`config.mk`:
```
export PLATFORM = asap7
export DESIGN_NAME = mux_arb_pipe
export DESIGN_NICKNAME = d
export VERILOG_FILES = /design/src/rtl/mux_pkg.sv /design/src/rtl/mux_arb_pipe_rr_pick.sv /design/src/rtl/mux_arb_pipe.sv
export SDC_FILE = /design/constraint.sdc
export NUM_CORES = 1
export LEC_CHECK = 0
export BUFFER_PORTS_ARGS = -buffer_cell BUFx3_ASAP7_75t_R
export CAP_MARGIN = 15
export CORE_ASPECT_RATIO = 0.5
export CORE_MARGIN = 1
export CORE_UTILIZATION = 40
export CORNER = WC
export DETAILED_ROUTE_END_ITERATION = 6
export HOLD_SLACK_MARGIN = 15.0
export PLACE_DENSITY = 0.76
export SYNTH_ARGS = -nofsm -noshare
export SYNTH_HDL_FRONTEND = slang
export SYNTH_SLANG_ARGS = --single-unit
```
`constraint.sdc`:
```
# times in ps, capacitances in fF
create_clock -name clk -period 300 [get_ports clk]
set_input_delay 15 -clock clk [delete_from_list [all_inputs] [get_ports clk]]
set_output_delay 15 -clock clk [all_outputs]
set_load 3 [all_outputs]
```
`src/rtl/mux_pkg.sv`:
```
// Shared types and helpers for the channel-select / arbitration pipeline.
package mux_pkg;

   // How the output stage chooses which input channel to take a word from.
   typedef enum logic [0:0] {
      MODE_SEL = 1'b0,   // channel index comes from the sel port
      MODE_RR  = 1'b1    // rotating-priority arbitration over valid channels
   } mode_e;

   // Width of a channel index; never less than one bit.
   function automatic int chan_w(input int n);
      return (n > 1) ? $clog2(n) : 1;
   endfunction

endpackage

```
`src/rtl/mux_arb_pipe_rr_pick.sv`:
```
// Rotating-priority picker: first requester at or above ptr, wrapping to 0.
module rr_pick
   import mux_pkg::*;
#(
   parameter int N = 8
) (
   input  logic [N-1:0]         req,
   input  logic [$clog2(N)-1:0] ptr,
   output logic [N-1:0]         gnt,
   output logic [$clog2(N)-1:0] idx,
   output logic                 any
);

   localparam int CW = chan_w(N);

   // Scan from the farthest candidate back toward ptr so the nearest request wins;
   // index arithmetic wraps naturally because N is a power of two.
   always_comb begin
      idx = ptr;
      any = 1'b0;
      for (int k = N-1; k >= 0; k--) begin
         if (req[ptr + CW'(k)]) begin
            idx = ptr + CW'(k);
            any = 1'b1;
         end
      end
   end

   // One-hot form of the winning index.
   always_comb begin
      gnt = '0;
      for (int i = 0; i < N; i++) begin
         gnt[i] = any && (idx == CW'(i));
      end
   end

endmodule

```
`src/rtl/mux_arb_pipe.sv`:
```
// N:1 channel select / round-robin arbiter feeding a single output register
// with full-throughput valid/ready handshaking.
module mux_arb_pipe
   import mux_pkg::*;
#(
   parameter int    N    = 8,
   parameter int    W    = 32,
   parameter mode_e MODE = MODE_SEL
) (
   input  logic                 clk,
   input  logic                 reset_n,
   input  logic [N-1:0]         in_valid,
   output logic [N-1:0]         in_ready,
   input  logic [N*W-1:0]       in_data,
   input  logic [$clog2(N)-1:0] sel,
   output logic                 out_valid,
   input  logic                 out_ready,
   output logic [W-1:0]         out_data,
   output logic [$clog2(N)-1:0] out_chan
);

   localparam int CW = chan_w(N);

   logic          out_valid_q, out_valid_d;
   logic [W-1:0]  out_data_q,  out_data_d;
   logic [CW-1:0] out_chan_q,  out_chan_d;

   logic          load;      // output register may take a new word this cycle
   logic [CW-1:0] g;         // candidate channel
   logic [N-1:0]  ready;
   logic          xfer;      // an input transfer happens at the next edge
   logic [W-1:0]  word;

   assign load = !out_valid_q || out_ready;

   if (MODE == MODE_RR) begin : g_rr
      logic [CW-1:0] ptr_q, ptr_d;
      logic [N-1:0]  gnt;
      logic [CW-1:0] idx;
      logic          any;
      logic          unused_sel;

      assign unused_sel = ^sel;

      rr_pick #(.N(N)) u_pick (
         .req (in_valid),
         .ptr (ptr_q),
         .gnt (gnt),
         .idx (idx),
         .any (any)
      );

      assign g     = idx;
      assign ready = load ? gnt : '0;

      // Pointer moves just past the channel that was served; otherwise holds.
      always_comb begin
         ptr_d = ptr_q;
         if (xfer) ptr_d = g + CW'(1);
      end

      // Pointer register.
      always_ff @(posedge clk or negedge reset_n) begin
         if (!reset_n) ptr_q <= '0;
         else          ptr_q <= ptr_d;
      end
   end else begin : g_sel
      assign g = sel;

      // Only the selected channel may see ready, and only if it is offering a word.
      always_comb begin
         ready    = '0;
         ready[g] = load && in_valid[g];
      end
   end

   assign xfer     = |ready;
   assign in_ready = ready;

   // Parametrised N:1 word select driven by the chosen channel.
   assign word = in_data[g*W +: W];

   // Output register next state: load on input transfer, drain on output transfer.
   always_comb begin
      out_valid_d = out_valid_q;
      out_data_d  = out_data_q;
      out_chan_d  = out_chan_q;
      if (xfer) begin
         out_valid_d = 1'b1;
         out_data_d  = word;
         out_chan_d  = g;
      end else if (out_ready) begin
         out_valid_d = 1'b0;
      end
   end

   // Output register; reset discards any held word.
   always_ff @(posedge clk or negedge reset_n) begin
      if (!reset_n) begin
         out_valid_q <= 1'b0;
         out_data_q  <= '0;
         out_chan_q  <= '0;
      end else begin
         out_valid_q <= out_valid_d;
         out_data_q  <= out_data_d;
         out_chan_q  <= out_chan_d;
      end
   end

   assign out_valid = out_valid_q;
   assign out_data  = out_data_q;
   assign out_chan  = out_chan_q;

endmodule

```
`asap7_excerpts/config.mk`:
```
# Excerpt of asap7/config.mk
# The design's config.mk overrides what is set with ?=.
export DONT_USE_CELLS          = *x1p*_ASAP7* *xp*_ASAP7*
export DONT_USE_CELLS          += SDF* ICG*
export IO_PLACER_H             ?= M4
export IO_PLACER_V             ?= M5
export PLACE_DENSITY ?= 0.60
export MIN_ROUTING_LAYER       ?= M2
export MIN_CLK_ROUTING_LAYER   ?= M4
export MAX_ROUTING_LAYER       ?= M7
```
`asap7_excerpts/tech.lef`:
```
# Excerpt of asap7/lef/asap7_tech_1x_201209.lef
LAYER M1
  TYPE ROUTING ;
  DIRECTION VERTICAL ;
  PITCH 0.036 ;
  WIDTH 0.018 ;
END M1
LAYER M2
  TYPE ROUTING ;
  DIRECTION HORIZONTAL ;
  WIDTH 0.018 ;
  PITCH 0.045 0.036 ;
END M2
LAYER M3
  TYPE ROUTING ;
  DIRECTION VERTICAL ;
  PITCH 0.036 ;
  WIDTH 0.018 ;
END M3
LAYER M4
  TYPE ROUTING ;
  DIRECTION HORIZONTAL ;
  PITCH 0.048 ;
  WIDTH 0.024 ;
END M4
LAYER M5
  TYPE ROUTING ;
  DIRECTION VERTICAL ;
  PITCH 0.048 ;
  WIDTH 0.024 ;
END M5
LAYER M6
  TYPE ROUTING ;
  DIRECTION HORIZONTAL ;
  PITCH 0.064 ;
  WIDTH 0.032 ;
END M6
LAYER M7
  TYPE ROUTING ;
  DIRECTION VERTICAL ;
  PITCH 0.064 ;
  WIDTH 0.032 ;
  TYPE ROUTING ;
  DIRECTION VERTICAL ;
END M7
# Excerpt of asap7/lef/asap7sc7p5t_28_R_1x_220121a.lef
SITE asap7sc7p5t
  CLASS CORE ;
  SIZE 0.054 BY 0.270 ;
END asap7sc7p5t
```
`asap7_excerpts/setRC.tcl`:
```
# Excerpt of asap7/setRC.tcl
# kohm/um and fF/um, for estimates until the routed wires are extracted.
set_layer_rc -layer M2 -resistance 4.62311E-02 -capacitance 1.84542E-01
set_layer_rc -layer M3 -resistance 3.63251E-02 -capacitance 1.53955E-01
set_layer_rc -layer M4 -resistance 2.03083E-02 -capacitance 1.89434E-01
set_layer_rc -layer M5 -resistance 1.93005E-02 -capacitance 1.71593E-01
set_layer_rc -layer M6 -resistance 1.18619E-02 -capacitance 1.76146E-01
set_layer_rc -layer M7 -resistance 1.25311E-02 -capacitance 1.47030E-01
set_wire_rc -signal -resistance 3.23151E-02 -capacitance 1.73323E-01
set_wire_rc -clock -resistance 5.13971E-02 -capacitance 1.44549E-01
```
`asap7_excerpts/cells.lib`:
```
/* Excerpt of the cell library that the flow read, with its values unchanged. Cells: for some kinds
   of gate, the type with the most total area after synthesis (run 1). Some cells of the worst setup
   path after layout (run 1) are included. Some of that path's arcs have their delay table, in full.
   Where several tables fit an arc's edges, the slowest sets its delay; tables that set no delay on
   this path are left out. All files have the units and conditions of the first. Other cells,
   attributes and tables are omitted. */
/* asap7/lib/NLDM/asap7sc7p5t_AO_RVT_SS_nldm_211120.lib.gz */
library (asap7sc7p5t_AO_RVT_SS_nldm_211120) {
  delay_model : table_lookup;
  capacitive_load_unit (1,ff);
  leakage_power_unit : "1pW";
  time_unit : "1ps";
  voltage_unit : "1V";
  input_threshold_pct_fall : 50;
  input_threshold_pct_rise : 50;
  nom_temperature : 100;
  nom_voltage : 0.63;
  output_threshold_pct_fall : 50;
  output_threshold_pct_rise : 50;
  slew_lower_threshold_pct_fall : 10;
  slew_lower_threshold_pct_rise : 10;
  slew_upper_threshold_pct_fall : 90;
  slew_upper_threshold_pct_rise : 90;
  operating_conditions (PVT_0P63V_100C) {
    process : 1;
    temperature : 100;
    voltage : 0.63;
  }
  lu_table_template (delay_template_7x7_x1) {
    variable_1 : input_net_transition;
    variable_2 : total_output_net_capacitance;
  }
  cell (AO221x1_ASAP7_75t_R) {
    area : 0.1458;
    leakage_power () {
      value : 1552.65;
    }
    pin (Y) {
      direction : output;
      function : "(A1 * A2) + (B1 * B2) + (C)";
    }
    pin (A1) {
      direction : input;
      capacitance : 0.437155;
    }
    pin (A2) {
      direction : input;
      capacitance : 0.404668;
    }
    pin (B1) {
      direction : input;
      capacitance : 0.483656;
    }
    pin (B2) {
      direction : input;
      capacitance : 0.451061;
    }
    pin (C) {
      direction : input;
      capacitance : 0.447895;
    }
  }
  cell (AOI21x1_ASAP7_75t_R) {
    area : 0.11664;
    pin (Y) {
      direction : output;
      function : "(!A1 * !B) + (!A2 * !B)";
      timing () {
        related_pin : "B";
        timing_sense : negative_unate;
        timing_type : combinational;
        when : "(A1 * !A2)";
        cell_rise (delay_template_7x7_x1) {
          index_1 ("5, 10, 20, 40, 80, 160, 320");
          index_2 ("0.36, 0.72, 1.44, 2.88, 5.76, 11.52, 23.04");
          values ( \
            "12.7283, 15.146, 19.8562, 29.1023, 47.4111, 83.8864, 156.739", \
            "14.0341, 16.4854, 21.2389, 30.6509, 48.9096, 85.3163, 158.189", \
            "17.0664, 19.4792, 24.1901, 33.5064, 51.896, 88.2735, 161.183", \
            "21.4104, 24.5949, 30.3571, 39.7861, 58.305, 94.8436, 167.674", \
            "26.7855, 31.1011, 38.696, 51.1951, 71.2068, 107.711, 180.429", \
            "33.5176, 39.1619, 48.9716, 65.8487, 92.5095, 132.828, 206.324", \
            "41.4762, 48.7961, 61.6573, 83.9761, 119.51, 174.22, 258.916" \
          );
        }
      }
    }
    pin (A1) {
      direction : input;
      capacitance : 1.02945;
    }
    pin (A2) {
      direction : input;
      capacitance : 0.885352;
    }
    pin (B) {
      direction : input;
      capacitance : 1.06635;
    }
  }
}
/* asap7/lib/NLDM/asap7sc7p5t_INVBUF_RVT_SS_nldm_220122.lib.gz */
library (asap7sc7p5t_INVBUF_RVT_SS_nldm_211120) {
  cell (INVx1_ASAP7_75t_R) {
    area : 0.04374;
    leakage_power () {
      value : 707.158;
    }
    pin (Y) {
      direction : output;
      function : "!A";
    }
    pin (A) {
      direction : input;
      capacitance : 0.578766;
    }
  }
}
/* asap7/lib/NLDM/asap7sc7p5t_OA_RVT_SS_nldm_211120.lib.gz */
library (asap7sc7p5t_OA_RVT_SS_nldm_211120) {
  cell (OA211x2_ASAP7_75t_R) {
    area : 0.11664;
    leakage_power () {
      value : 2244.72;
    }
    pin (Y) {
      direction : output;
      function : "(A1 * B * C) + (A2 * B * C)";
    }
    pin (A1) {
      direction : input;
      capacitance : 0.452518;
    }
    pin (A2) {
      direction : input;
      capacitance : 0.481403;
    }
    pin (B) {
      direction : input;
      capacitance : 0.364942;
    }
    pin (C) {
      direction : input;
      capacitance : 0.375156;
    }
  }
}
/* asap7/lib/NLDM/asap7sc7p5t_SEQ_RVT_SS_nldm_220123.lib */
library (asap7sc7p5t_SEQ_RVT_SS_nldm_220123) {
  cell (DFFASRHQNx1_ASAP7_75t_R) {
    area : 0.37908;
    leakage_power () {
      value : 4004.39;
    }
    pin (QN) {
      direction : output;
      function : "IQN";
    }
    pin (CLK) {
      direction : input;
      capacitance : 0.433982;
    }
    pin (D) {
      direction : input;
      capacitance : 0.527811;
    }
    pin (RESETN) {
      direction : input;
      capacitance : 0.704025;
    }
    pin (SETN) {
      direction : input;
      capacitance : 1.02641;
    }
    ff (IQN,IQNN) {
      clear : "!SETN";
      clocked_on : "CLK";
      next_state : "!D";
      preset : "!RESETN";
    }
  }
}
/* asap7/lib/NLDM/asap7sc7p5t_SIMPLE_RVT_SS_nldm_211120.lib.gz */
library (asap7sc7p5t_SIMPLE_RVT_SS_nldm_211120) {
  lu_table_template (delay_template_7x7_x1) {
    variable_1 : input_net_transition;
    variable_2 : total_output_net_capacitance;
  }
  cell (AND3x2_ASAP7_75t_R) {
    area : 0.10206;
    pin (Y) {
      direction : output;
      function : "(A * B * C)";
      timing () {
        related_pin : "B";
        timing_sense : positive_unate;
        timing_type : combinational;
        cell_rise (delay_template_7x7_x1) {
          index_1 ("5, 10, 20, 40, 80, 160, 320");
          index_2 ("1.44, 2.88, 5.76, 11.52, 23.04, 46.08, 92.16");
          values ( \
            "40.5943, 47.2088, 58.2989, 77.9354, 115.349, 189.374, 337.008", \
            "41.8986, 48.5361, 59.5982, 79.26, 116.703, 190.704, 338.342", \
            "44.3082, 50.9473, 62.0033, 81.6566, 119.11, 193.114, 340.756", \
            "49.2692, 55.7519, 66.7686, 86.4022, 123.823, 197.825, 345.47", \
            "58.1178, 64.8714, 76.0594, 95.763, 133.241, 207.255, 354.904", \
            "71.7569, 78.7302, 90.0931, 110.23, 148.069, 221.971, 369.606", \
            "91.465, 99.0156, 110.97, 131.344, 169.166, 243.528, 391.357" \
          );
        }
      }
    }
    pin (A) {
      direction : input;
      capacitance : 0.548068;
    }
    pin (B) {
      direction : input;
      capacitance : 0.509482;
    }
    pin (C) {
      direction : input;
      capacitance : 0.542222;
    }
  }
  cell (NAND2x1_ASAP7_75t_R) {
    area : 0.08748;
    leakage_power () {
      value : 1019.9;
    }
    pin (Y) {
      direction : output;
      function : "(!A) + (!B)";
    }
    pin (A) {
      direction : input;
      capacitance : 0.924899;
    }
    pin (B) {
      direction : input;
      capacitance : 0.924444;
    }
  }
  cell (NOR2x1_ASAP7_75t_R) {
    area : 0.08748;
    pin (Y) {
      direction : output;
      function : "(!A * !B)";
      timing () {
        related_pin : "A";
        timing_sense : negative_unate;
        timing_type : combinational;
        cell_fall (delay_template_7x7_x1) {
          index_1 ("5, 10, 20, 40, 80, 160, 320");
          index_2 ("0.72, 1.44, 2.88, 5.76, 11.52, 23.04, 46.08");
          values ( \
            "12.0386, 15.6286, 22.8026, 36.8278, 64.767, 120.513, 231.886", \
            "13.7228, 17.4208, 24.5666, 38.6405, 66.4963, 122.243, 233.643", \
            "17.4058, 21.118, 28.2535, 42.3532, 70.3399, 125.952, 237.205", \
            "23.6587, 28.3449, 35.9602, 49.8647, 77.89, 133.478, 244.721", \
            "32.5823, 38.8807, 49.1963, 65.5221, 93.3472, 148.663, 259.699", \
            "45.3184, 54.0087, 68.5181, 90.6727, 124.382, 180.645, 290.304", \
            "63.9678, 75.7201, 95.4401, 126.185, 173.026, 242.659, 353.637" \
          );
        }
      }
    }
    pin (A) {
      direction : input;
      capacitance : 0.940205;
    }
    pin (B) {
      direction : input;
      capacitance : 0.955654;
    }
  }
}
```
# == Word-level counts from Yosys, hierarchy flattened ==
# Cells that the tools add are included.
# totals
register_bits,36
input_bits,270
output_inout_bits,44
elab_cells,19
# op_classes
n_lt_le_gt_ge,2
n_shift,1
n_mux,6
n_bitwise,1
n_reduce_logical,6
# ops
cell,count
256-bit by 9-bit indexed part select with 32-bit output,1
8-bit bitwise AND,1
8-bit OR reduction,1
"3-bit by 4-bit less-than comparator with 1-bit output, second input constant",1
1-bit two-way mux,4
1-bit binary-select mux with 3-bit select,1
1-bit demux with 3-bit select,1
"3-bit by 1-bit greater-or-equal comparator with 1-bit output, second input constant",1
1-bit logical AND,2
2-bit nonzero test,1
1-bit zero test,1
1-bit logical OR,1

# == Longest topological paths before layout ==
# Gate-level depths: netlist (run 1).
# logic_depth
ltp_word,7
ltp_mapped,8
depth_no_buf,5

# == Worst setup path before layout (run 1) ==
# No wires, ideal clock.
# synth_timing
path_kind,input to register
start,input sel[0]
end,"register out_data_q[16], in the netlist out_data[16]"
setup_ps,34.3
t_arrival_ps,285.3
required_ps,265.7
setup_slack_ps,-19.6
cell_stages,7
n_path_buf,2
cell_sequence,BUFx6f AND2x2 AO21x1 AOI22x1 BUFx2 AO221x1 OA21x2
# synth_via
elab_chain_len,6
elab_cells_between_ends,11
cone_classes,order compare: 2; shift: 1; mux: 4; bitwise: 1; reduce/logical: 3
# synth_rtl
element,line_no,rtl
from (decl),mux_arb_pipe.sv:15,"input logic [$clog2(N)-1:0] sel,"
3-bit by 4-bit less-than comparator with 1-bit output (implied by the code) / 3-bit by 1-bit greater-or-equal comparator with 1-bit output (equally long branches),mux_arb_pipe.sv:73,ready[g] = load && in_valid[g];
1-bit logical AND,mux_arb_pipe.sv:73,
1-bit two-way mux (implied by the code),mux_arb_pipe.sv:73,
1-bit demux with 3-bit select,mux_arb_pipe.sv:73,
8-bit bitwise AND (no source line),-,
8-bit OR reduction,mux_arb_pipe.sv:77,assign xfer = |ready;
to (signal assigned),mux_arb_pipe.sv:105,out_data_q <= out_data_d;
to (decl),mux_arb_pipe.sv:25,"logic [W-1:0] out_data_q, out_data_d;"
# Parallel ways exist; a longest one is shown, timed or not. The select of a mux whose other input is x is not followed.
# A chain may end at the register's enable or synchronous reset.

# == Worst setup path in the final report (run 1) ==
# layout_timing
start,"register out_valid_q, in the netlist out_valid"
end,output in_ready[7]
# layout_via
elab_chain_len,4
# layout_rtl
element,line_no,rtl
from (decl),mux_arb_pipe.sv:24,"logic out_valid_q, out_valid_d;"
from (signal assigned),mux_arb_pipe.sv:104,out_valid_q <= out_valid_d;
1-bit zero test,mux_arb_pipe.sv:34,assign load = !out_valid_q || out_ready;
1-bit logical OR,mux_arb_pipe.sv:34,
1-bit logical AND,mux_arb_pipe.sv:73,
8-bit bitwise AND (no source line),-,
to (decl),mux_arb_pipe.sv:13,"output logic [N-1:0] in_ready,"
# Every way passes these cells.

# == Cells and area after synthesis (run 1), for the excerpt's cell types ==
# synth_cells_by_type
lib_cell,count,area_um2
OA211x2,129,15.047
DFFASRHQNx1,36,13.647
NAND2x1,128,11.197
INVx1,168,7.348
AO221x1,35,5.103
NOR2x1,2,0.175
AOI21x1,1,0.117
types not in the excerpt (12),185,18.327
total,684,70.961

# == Cell delays on the worst setup path of the routed design (run 1) ==
# With extracted wires. A load is pins plus wire; the timer also models wire resistance, so a delay can differ from the table's value at that load.
# layout_path_start
path_kind,register to output
launch_clk_at_ps,80.5
# layout_arcs
lib_cell,arc,edges,wire_delay_in_ps,input_slew_ps,fanout,output_load_fF,cell_delay_ps
DFFASRHQNx1,CLK -> QN,rise -> rise,0.0,34.1,2,1.48,94.3
NOR2x1,A -> Y,rise -> fall,0.0,41.8,2,2.16,32.6
AOI21x1,B -> Y,fall -> rise,0.3,34.6,2,2.49,35.4
BUFx3,A -> Y,rise -> rise,0.3,49.0,3,2.05,37.6
AND3x2,B -> Y,rise -> rise,0.3,17.6,1,1.21,42.6
BUFx6f,A -> Y,rise -> rise,0.1,23.0,1,3.82,28.0
# layout_capture
t_arrival_ps,352.9
required_ps,285.0
setup_slack_ps,-67.9

==> results of run 1 <==
[worst min path at each step]
| stage | from | end | slack [ps] | cells past startpoint |
|---|---|---|---|---|
| floorplan | reset_n | out_chan[0] | -13 | 0 |
| global placement | reset_n | out_data[15] | 50 | 1 |
| detailed placement | reset_n | out_data[17] | 49 | 1 |
| CTS | out_ready | out_valid | 21 | 5 |
| global route | out_ready | out_valid | 18 | 5 |
| finish | reset_n | out_data[17] | 22 | 3 |
[where the power goes]
group	switching (mW)	total [mW]	leakage (nW)	internal, mW
Combinational	0.167	0.366	1100	0.198
Clock	0.0367	0.0777	14.9	0.0410
Sequential	0.00922	0.160	96.8	0.151
[repair_timing]
| action | in CTS | in global routing |
|---|---|---|
| pin swaps | 6 | 1 |
| setup buffers | 4 | 1 |
| resized for setup | 23 | 8 |
| hold endpoints to repair | 40 | 0 |
| hold buffers | 4 | 0 |
| cloned | 1 | 2 |
| endpoints found under the setup margin | 41 | 44 |
[logic make-up after synthesis]
family / share of synthesized area
compound gates: 0.450
buf+inv: 0.178
simple gates: 0.179
flops: 0.192
other cells: 0.000616
[cell type report]
type                    instances  area (um^2)
clock buffers                   7        0.860
fillers                      1019         67.2
inverters                     169         7.48
multi-input cells             415         44.9
flip-flops and latches         36         13.6
well taps                      68         1.98
tie cells                      36         1.57
repair buffers                379         34.8
[cells in the final DEF, fill, tap and decap left out]
| master | count |
|---|---|
| BUFx3_ASAP7_75t_R | 320 |
| NOR2x1_ASAP7_75t_R | 2 |
| AO221x1_ASAP7_75t_R | 35 |
| INVx5_ASAP7_75t_R | 1 |
| BUFx4_ASAP7_75t_R | 5 |
| BUFx6f_ASAP7_75t_R | 28 |
| BUFx10_ASAP7_75t_R | 1 |
| NAND2x1_ASAP7_75t_R | 128 |
| AND2x2_ASAP7_75t_R | 4 |
| OA211x2_ASAP7_75t_R | 129 |
| BUFx5_ASAP7_75t_R | 3 |
| INVx2_ASAP7_75t_R | 2 |
| OA21x2_ASAP7_75t_R | 34 |
| AND2x4_ASAP7_75t_R | 3 |
| BUFx4f_ASAP7_75t_R | 1 |
| AO21x1_ASAP7_75t_R | 4 |
| BUFx8_ASAP7_75t_R | 2 |
| AND3x2_ASAP7_75t_R | 5 |
| OAI21x1_ASAP7_75t_R | 65 |
| BUFx2_ASAP7_75t_R | 25 |
| BUFx12f_ASAP7_75t_R | 1 |
| DFFASRHQNx1_ASAP7_75t_R | 36 |
| TIEHIx1_ASAP7_75t_R | 36 |
| AND3x1_ASAP7_75t_R | 3 |
| INVx1_ASAP7_75t_R | 166 |
| AOI22x1_ASAP7_75t_R | 2 |
| AOI21x1_ASAP7_75t_R | 1 |
[per-stage QoR]
step | setup TNS [ps] | hold WS, ps | setup WS (ps) | util | total power, mW
detailed placement | -1677 | 49.3 | -49.3 | 0.594 | 0.519
finish | -1465 | 21.8 | -67.9 | 0.610 | 0.604
CTS | -1072 | 20.9 | -62.9 | 0.608 | 0.604
global placement | -1299 | 49.9 | -36.8 | 0.594 | 0.515
floorplan | -469 | -13.2 | -15.1 | - | 0.374
global route | -1834 | 17.9 | -81.4 | 0.610 | 0.627
[routing by layer]
layer	global-route usage	vias up
M7	0	-
M2	0.227	3848
M4	0.0345	267
M3	0.228	601
M5	0.0779	2
M1	-	2976
M6	0	2
[state kept, by name (all words and copies together), names as in the netlist]
| register | cells |
|---|---|
| out_data | 32 |
| out_chan | 3 |
| out_valid | 1 |
[worst max-delay path, cell delays in order, from the launching register on]
cell	delay (ps)
DFFASRHQNx1_ASAP7_75t_R	94
NOR2x1_ASAP7_75t_R	33
AOI21x1_ASAP7_75t_R	35
BUFx3_ASAP7_75t_R	38
AND3x2_ASAP7_75t_R	43
BUFx6f_ASAP7_75t_R	28
==> metrics, run 1 <==
status complete, but fails checks; failing checks setup timing; total wire length about 2.3 mm; First DRT Iteration DRCs 209; routability congestion estimate from global placement 0.592; Vias 7696; share of post-route cells with drive strength above 1 0.541; top cell types by occurrence after synthesis 168 x INVx1_ASAP7_75t_R, 129 x OA211x2_ASAP7_75t_R, 128 x NAND2x1_ASAP7_75t_R; number of standard-cell rows in the floorplan 34; DRT Pass-1 Iters 4; maximum capacitance violations 0; number of different library cells in the post-synthesis netlist 19; smallest setup slack after layout -67.9 ps; crit end category output pin; cells after synthesis 684; clock latency at the later pin of the worst-skew pair 81 ps; worst slew slack as a fraction of its limit 0.220; Pwr Density about 5700 mW/mm^2; critical register-to-register path startpoint out_valid; x dimension of the die 20.8 um; # diodes 0; final hold viol count 0; detailed-route vias per instance about 6.9; number of global-route vias before repair 7689; wire length on M4 249 um; path type of the worst setup path register to output pin; yosys warns 1; async set-reset flop share out of synthesis 1.00; f_max 2720 MHz; number of buffers inserted during clock tree synthesis 5; placed instance area approximately 100 um^2; fin crit period around 370 ps; Clock Tree Buf Depth 2; maximum number of pins on one net before global-route repair 37; static leakage roughly 1200 nW; reg-to-reg endpoint out_data[5]; Routed Antenna Nets 0; share of the synthesized area in the top cell type 0.212; most instantiated flip-flop cell in the synthesis netlist DFFASRHQNx1_ASAP7_75t_R; largest fanout of any net on the critical path 3; total routing usage reported by global routing 0.116; max-slew violations 0; number of storage elements in the synthesis netlist 36; Required @ worst endpoint around 290 ps; Area Growth Syn to Fin 48.3%; count of unresolved DRC violations after routing 0; Net count, final 1312; final worst path period share 1.23; # port buffers 313; CTS H-Tree Depth 2; global route total overflow 0; R2R setup slack -33 ps; wire length of the first global-routing pass 3.59 mm; DIE AREA 238 um^2; M2 Wirelength around 700 um; number of placed I/O pins approximately 310; cell count after placement 1091; cell area after synthesis 71.0 um^2; unrepaired setup endpoints after global routing true; clock tree root driver cell BUFx4_ASAP7_75t_R; mean instance size in the synthesized netlist 0.104 um^2; final cell count without fillers 1110; clock transition at the registers of the reported paths 34 ps; Worst-Margin Slew 250 ps; final std cell area, no fill 105 um^2; data arrival time at the worst-slack endpoint 353 ps; sum of net half-perimeters after detailed placement 1.91 mm; CTS tree done; worst setup path startpoint out_valid; Max VDD drop 2.26 mV; R2R depth 6; Clock Sinks 36; fraction of the yosys area taken by sequential cells 0.192; HP Class primary input to async pin; final clock skew 4.62 ps; most numerous cell in the Yosys netlist INVx1_ASAP7_75t_R; Core Footprint 173 um^2; Initial Utilization 0.411; CP Launch Type register; biggest area consumer among synthesized cells OA211x2_ASAP7_75t_R; largest cells by area after synthesis OA211x2_ASAP7_75t_R 21%, DFFASRHQNx1_ASAP7_75t_R 19%, NAND2x1_ASAP7_75t_R 16%; M3 wire len 1.05 mm; final setup violation count between 40 and 50; routed length per instance about 2 um; capture point of the worst path in_ready[7]; height of the die 11.4 um
(Power assumes the default switching activity.)
==> run 2: changes to the inputs <==
CELL_PAD_IN_SITES_DETAIL_PLACEMENT = 1   (was unset)
CELL_PAD_IN_SITES_GLOBAL_PLACEMENT = 2   (was unset)
CORE_UTILIZATION = 23   (was 40)
PLACE_DENSITY = unset   (was 0.76)
PLACE_DENSITY_LB_ADDON = 0.1   (was unset)
==> run 2 against run 1 <==
Effect of this change:
- the run still ends with setup timing unresolved
- clock power is 5.0% higher
- sequential share of layout area shrank 0.22 points
- register-to-register slack worse by 9 ps
- worst setup slack improved by 26 ps
- die area rose by 63%
- core utilization decreased by 25 points
- flip-flop and latch count is the same
- non-clock buffer count is 9 higher
- clock-buffer cell count decreased by 2
- cell count up 2.7%
- largest power group unchanged
==> metrics, run 2 (same netlist as run 1, synthesis figures left out) <==
final hold viol count 0; DRT Pass-1 Iters 4; detailed-route vias per instance 6.77; final setup violation count 44; Area Growth Syn to Fin 50.9%; CTS tree done; M3 wire len between 1 and 1.5 mm; Hold Worst Slack 30.9 ps; number of global-route vias before repair 7818; Total Negative Setup Slacks -1388 ps; max-slew violations 0; Max VDD drop roughly 1.9 mV; CP Launch Type register; top routing layer used M5; R2R depth 6; DIE AREA 387 um^2; # fillers between 2k and 2.5k; clock transition at the registers of the reported paths roughly 21 ps; # port buffers 313; Initial Utilization 0.236; maximum capacitance violations 0; routed length per instance 2.48 um; status complete, but fails checks; Clock Sinks 36; static leakage 1240 nW; data arrival time at the worst-slack endpoint 381 ps; leading cell type in the layout, fill and taps excluded BUFx3_ASAP7_75t_R; Net count, final 1322; final clock skew 1.59 ps; clock tree root driver cell BUFx8_ASAP7_75t_R; smallest setup slack after layout -41.8 ps; number of standard-cell rows in the floorplan 45; final worst path period share 1.14; CTS H-Tree Depth 2; f_max 2930 MHz; sum of net half-perimeters after detailed placement 2.32 mm; failing checks setup timing; Vias 7723; leading cell types in the layout, fill and taps excluded 324 x BUFx3_ASAP7_75t_R, 166 x INVx1_ASAP7_75t_R, 129 x OA211x2_ASAP7_75t_R; count of unresolved DRC violations after routing 0; First DRT Iteration DRCs 179; routability congestion estimate from global placement 0.555; total routing usage reported by global routing 0.0862; # diodes 0; fin crit period 342 ps; Worst-Margin Slew 191 ps; height of the die roughly 14 um; number of buffers inserted during clock tree synthesis 5; global route total overflow 0; number of placed I/O pins ~310; Reg area 13.6 um^2; unrepaired setup endpoints after global routing true; worst slew slack as a fraction of its limit 0.404; Largest register FFs 32; x dimension of the die 26.8 um; Core Footprint 301 um^2; HP Class primary input to async pin; multi-input combinational cell area 45.0 um^2; wire length on M4 about 190 um; clock latency at the later pin of the worst-skew pair 67 ps; Routed Antenna Nets 0; crit end category register; Clock Tree Buf Depth 2; maximum number of pins on one net before global-route repair 40; M2 Wirelength 1.09 mm; largest fanout of any net on the critical path 6; Pwr Density roughly 5800 mW/mm^2; share of post-route cells with drive strength above 1 0.544; path type of the worst setup path register to register; Required @ worst endpoint 340 ps; wire length of the first global-routing pass 4.16 mm; total wire length roughly 2.8 mm
==> run 2: metal layers <==
metal  vias up  track usage
M1        2996            -
M6           0            0
M4         247       0.0289
M7           -            0
M3         446        0.164
M5           0       0.0528
M2        4034        0.177
==> run 2: cell type report <==
class / instances / share of cell area
Multi-Input combinational cell: 416 / 0.420
Timing Repair Buffer: 388 / 0.335
Sequential cell: 36 / 0.127
Inverter: 169 / 0.0698
Tap cell: 90 / 0.0245
Tie cell: 36 / 0.0147
Clock buffer: 5 / 0.00817
==> run 2: stage by stage <==
step           utilization  setup slack, ps  cells  instance area (um^2)  total power, mW
2_1_floorplan            -            -15.1    719                  73.1            0.374
3_3_place_gp         0.344            -47.6   1118                   104            0.526
3_5_place_dp         0.344            -52.1   1118                   104            0.528
4_1_cts              0.351            -45.4   1132                   106            0.615
5_1_grt              0.356            -56.1   1140                   107            0.645
6_report             0.356            -41.8   1140                   107            0.616
==> run 2: worst max-delay path, stage by stage, from the launching register on <==
cell and delay [ps]:
DFFASRHQNx1_ASAP7_75t_R 99, NOR2x1_ASAP7_75t_R 42, BUFx3_ASAP7_75t_R 51, BUFx6f_ASAP7_75t_R 32, BUFx12f_ASAP7_75t_R 23, AO221x1_ASAP7_75t_R 30
OA21x2_ASAP7_75t_R 33
==> run 2: what timing repair did <==
action                                  CTS  global route
gates cloned                              1             5
endpoints found under the setup margin   42            43
pin swaps                                 5             0
setup buffers                             2             3
hold buffers                              6             0
endpoints found under the hold margin    37             0
==> run 2: worst paths after layout <==
check	slack [ps]	startpoint	end
min	31	reset_n	out_data[5]
min in group clk	39	out_ready	out_valid
max in group asynchronous	219	reset_n	out_data[21]
min reg2reg	88	out_chan[0]	out_chan[0]
max reg2reg	-42	out_valid	out_data[0]
max	-42	out_valid	out_data[0]
==> run 2: report_power, final <==
part / switching, mW / internal (mW)
Sequential: 0.00936 / 0.151
Combinational: 0.171 / 0.202
Clock: 0.0372 / 0.0444
Total: 0.218 / 0.397
==> run 3: changes to the inputs <==
REMOVE_ABC_BUFFERS = 1   (was unset)
==> run 3 against run 2 <==
Effect of this change:
- the run still ends with setup timing unresolved
- clock-buffer cell count grew 2
- worst setup slack lost 22 ps
- clock skew grew 0.48 ps
- flip-flop and latch count is the same
- clock power grew 20%
- cell count shrank 0.44%
==> metrics, run 3 (same netlist as run 1, synthesis figures left out) <==
status complete, but fails checks; failing checks setup timing; Max VDD drop approximately 1.8 mV; final worst path period share 1.21; Hold Worst Slack 35.1 ps; CTS tree done; Total Negative Setup Slacks -1256 ps; Initial Utilization 0.236; max-slew violations 0; R2R setup slack -27 ps; clock latency at the later pin of the worst-skew pair 68 ps; end-of-flow core utilization 0.352; share of post-route cells with drive strength above 1 0.537; series of cell instances along the critical path NOR2x1 -> AOI21x1 -> BUFx6f -> AND3x1 -> BUFx3; Area Growth Syn to Fin 49.4%; number of standard-cell rows in the floorplan 45; largest fanout of any net on the critical path 7; wire length on M4 231 um; total wire length 2.79 mm; M2 Wirelength 958 um; final total power 0.626 mW; Largest register FFs 32; wire length of the first global-routing pass 4.16 mm; final cell count without fillers 1135; leading cell type in the layout, fill and taps excluded BUFx3_ASAP7_75t_R; clock transition at the registers of the reported paths approximately 22 ps; clock tree root driver cell BUFx8_ASAP7_75t_R; Worst-Margin Slew 129 ps; CTS H-Tree Depth 2; Core Footprint between 300 and 400 um^2; Clock Sinks 36; smallest setup slack after layout -63.6 ps; routed length per instance 2.45 um; # port buffers 313; unrepaired setup endpoints after global routing true; global route total overflow 0; HP Class primary input to async pin; x dimension of the die 26.8 um; final setup violation count 42; First DRT Iteration DRCs 215; crit end category output pin; family with the most delay on the worst path flip-flops; sum of net half-perimeters after detailed placement between 2 and 2.5 mm; routability congestion estimate from global placement ~0.56; leading cell types in the layout, fill and taps excluded 327 x BUFx3_ASAP7_75t_R, 167 x INVx1_ASAP7_75t_R, 129 x OA211x2_ASAP7_75t_R; Clock Tree Buf Depth 2; setup slack at placement -58.4 ps; # diodes 0; fin crit period ~360 ps; maximum number of pins on one net before global-route repair 37; placed instance area 103 um^2; CP Launch Type register; height of the die 14.4 um; worst slew slack as a fraction of its limit 0.596; Buf/Inv on CP 2; final std cell area, no fill 106 um^2; total routing usage reported by global routing 0.0862; detailed-route vias per instance 6.77; Required @ worst endpoint roughly 290 ps; number of global-route vias before repair 7923; count of unresolved DRC violations after routing 0; DIE AREA 387 um^2; Routed Antenna Nets 0; number of buffers inserted during clock tree synthesis 5; static leakage 1200 nW; number of placed I/O pins roughly 310; data arrival time at the worst-slack endpoint approximately 350 ps; cell with the largest stage delay on the worst path DFFASRHQNx1_ASAP7_75t_R; cell count after placement 1113; f_max about 2800 MHz; Net count, final 1315; Pwr Density 5910 mW/mm^2; path type of the worst setup path register to output pin; Vias just under 8k; final clock skew 2.08 ps; maximum capacitance violations 0; M3 wire len 1.30 mm; longest individual stage delay on the worst path ~92 ps; final hold viol count 0; DRT Pass-1 Iters 4
[run 3: cell types whose count changed in the layout (fill, tap and decap cells not counted), sizes merged]
cell | previous run | this run
AOI21 | 2 | 1
BUF | 393 | 389
[run 3: layout make-up]
| type | instances | area (um^2) |
|---|---|---|
| fill | 2025 | 195 |
| multi-input combinational | 415 | 44.6 |
| timing repair buffer | 382 | 34.9 |
| sequential | 36 | 13.6 |
| inverter | 169 | 7.44 |
| tap | 90 | 2.62 |
| tie | 36 | 1.57 |
| clock buffer | 7 | 1.15 |
[run 3: repair_timing]
action,4_1_cts,5_1_grt
setup buffers,5,3
endpoints found under the setup margin,36,42
pin swaps,6,2
gates cloned,1,1
hold endpoints to repair,37,0
hold buffers,6,0
[run 3: worst paths after layout]
check	endpoint	cells past startpoint	start
max	in_ready[6]	5	out_valid
min	out_data[30]	5	reset_n
max reg2reg	out_data[22]	6	out_valid
min reg2reg	out_chan[0]	1	out_chan[0]
max in group asynchronous	out_data[22]	5	reset_n
min in group clk	out_valid	5	out_ready
[run 3: power breakdown]
| part | internal, mW | switching (mW) | leakage [nW] |
|---|---|---|---|
| combinational | 0.197 | 0.169 | 1080 |
| clock | 0.0577 | 0.0401 | 21.7 |
| sequential | 0.151 | 0.00909 | 96.8 |
[run 3: layer usage]
layer | vias up | share of wire | global-route usage
M4 | 266 | 0.083 | 0.0305
M2 | 3976 | 0.34 | 0.168
M5 | 2 | 0.11 | 0.0502
M1 | 2982 | - | -
M7 | - | 0 | 0
M3 | 457 | 0.47 | 0.173
M6 | 0 | 0 | 0
[run 3: worst register-to-register path: stages (launching register included)]
cell and delay [ps]:
DFFASRHQNx1_ASAP7_75t_R 98, NOR2x1_ASAP7_75t_R 33, BUFx2_ASAP7_75t_R 37, BUFx4f_ASAP7_75t_R 33, BUFx12f_ASAP7_75t_R 32, AO221x1_ASAP7_75t_R 34
OA21x2_ASAP7_75t_R 32
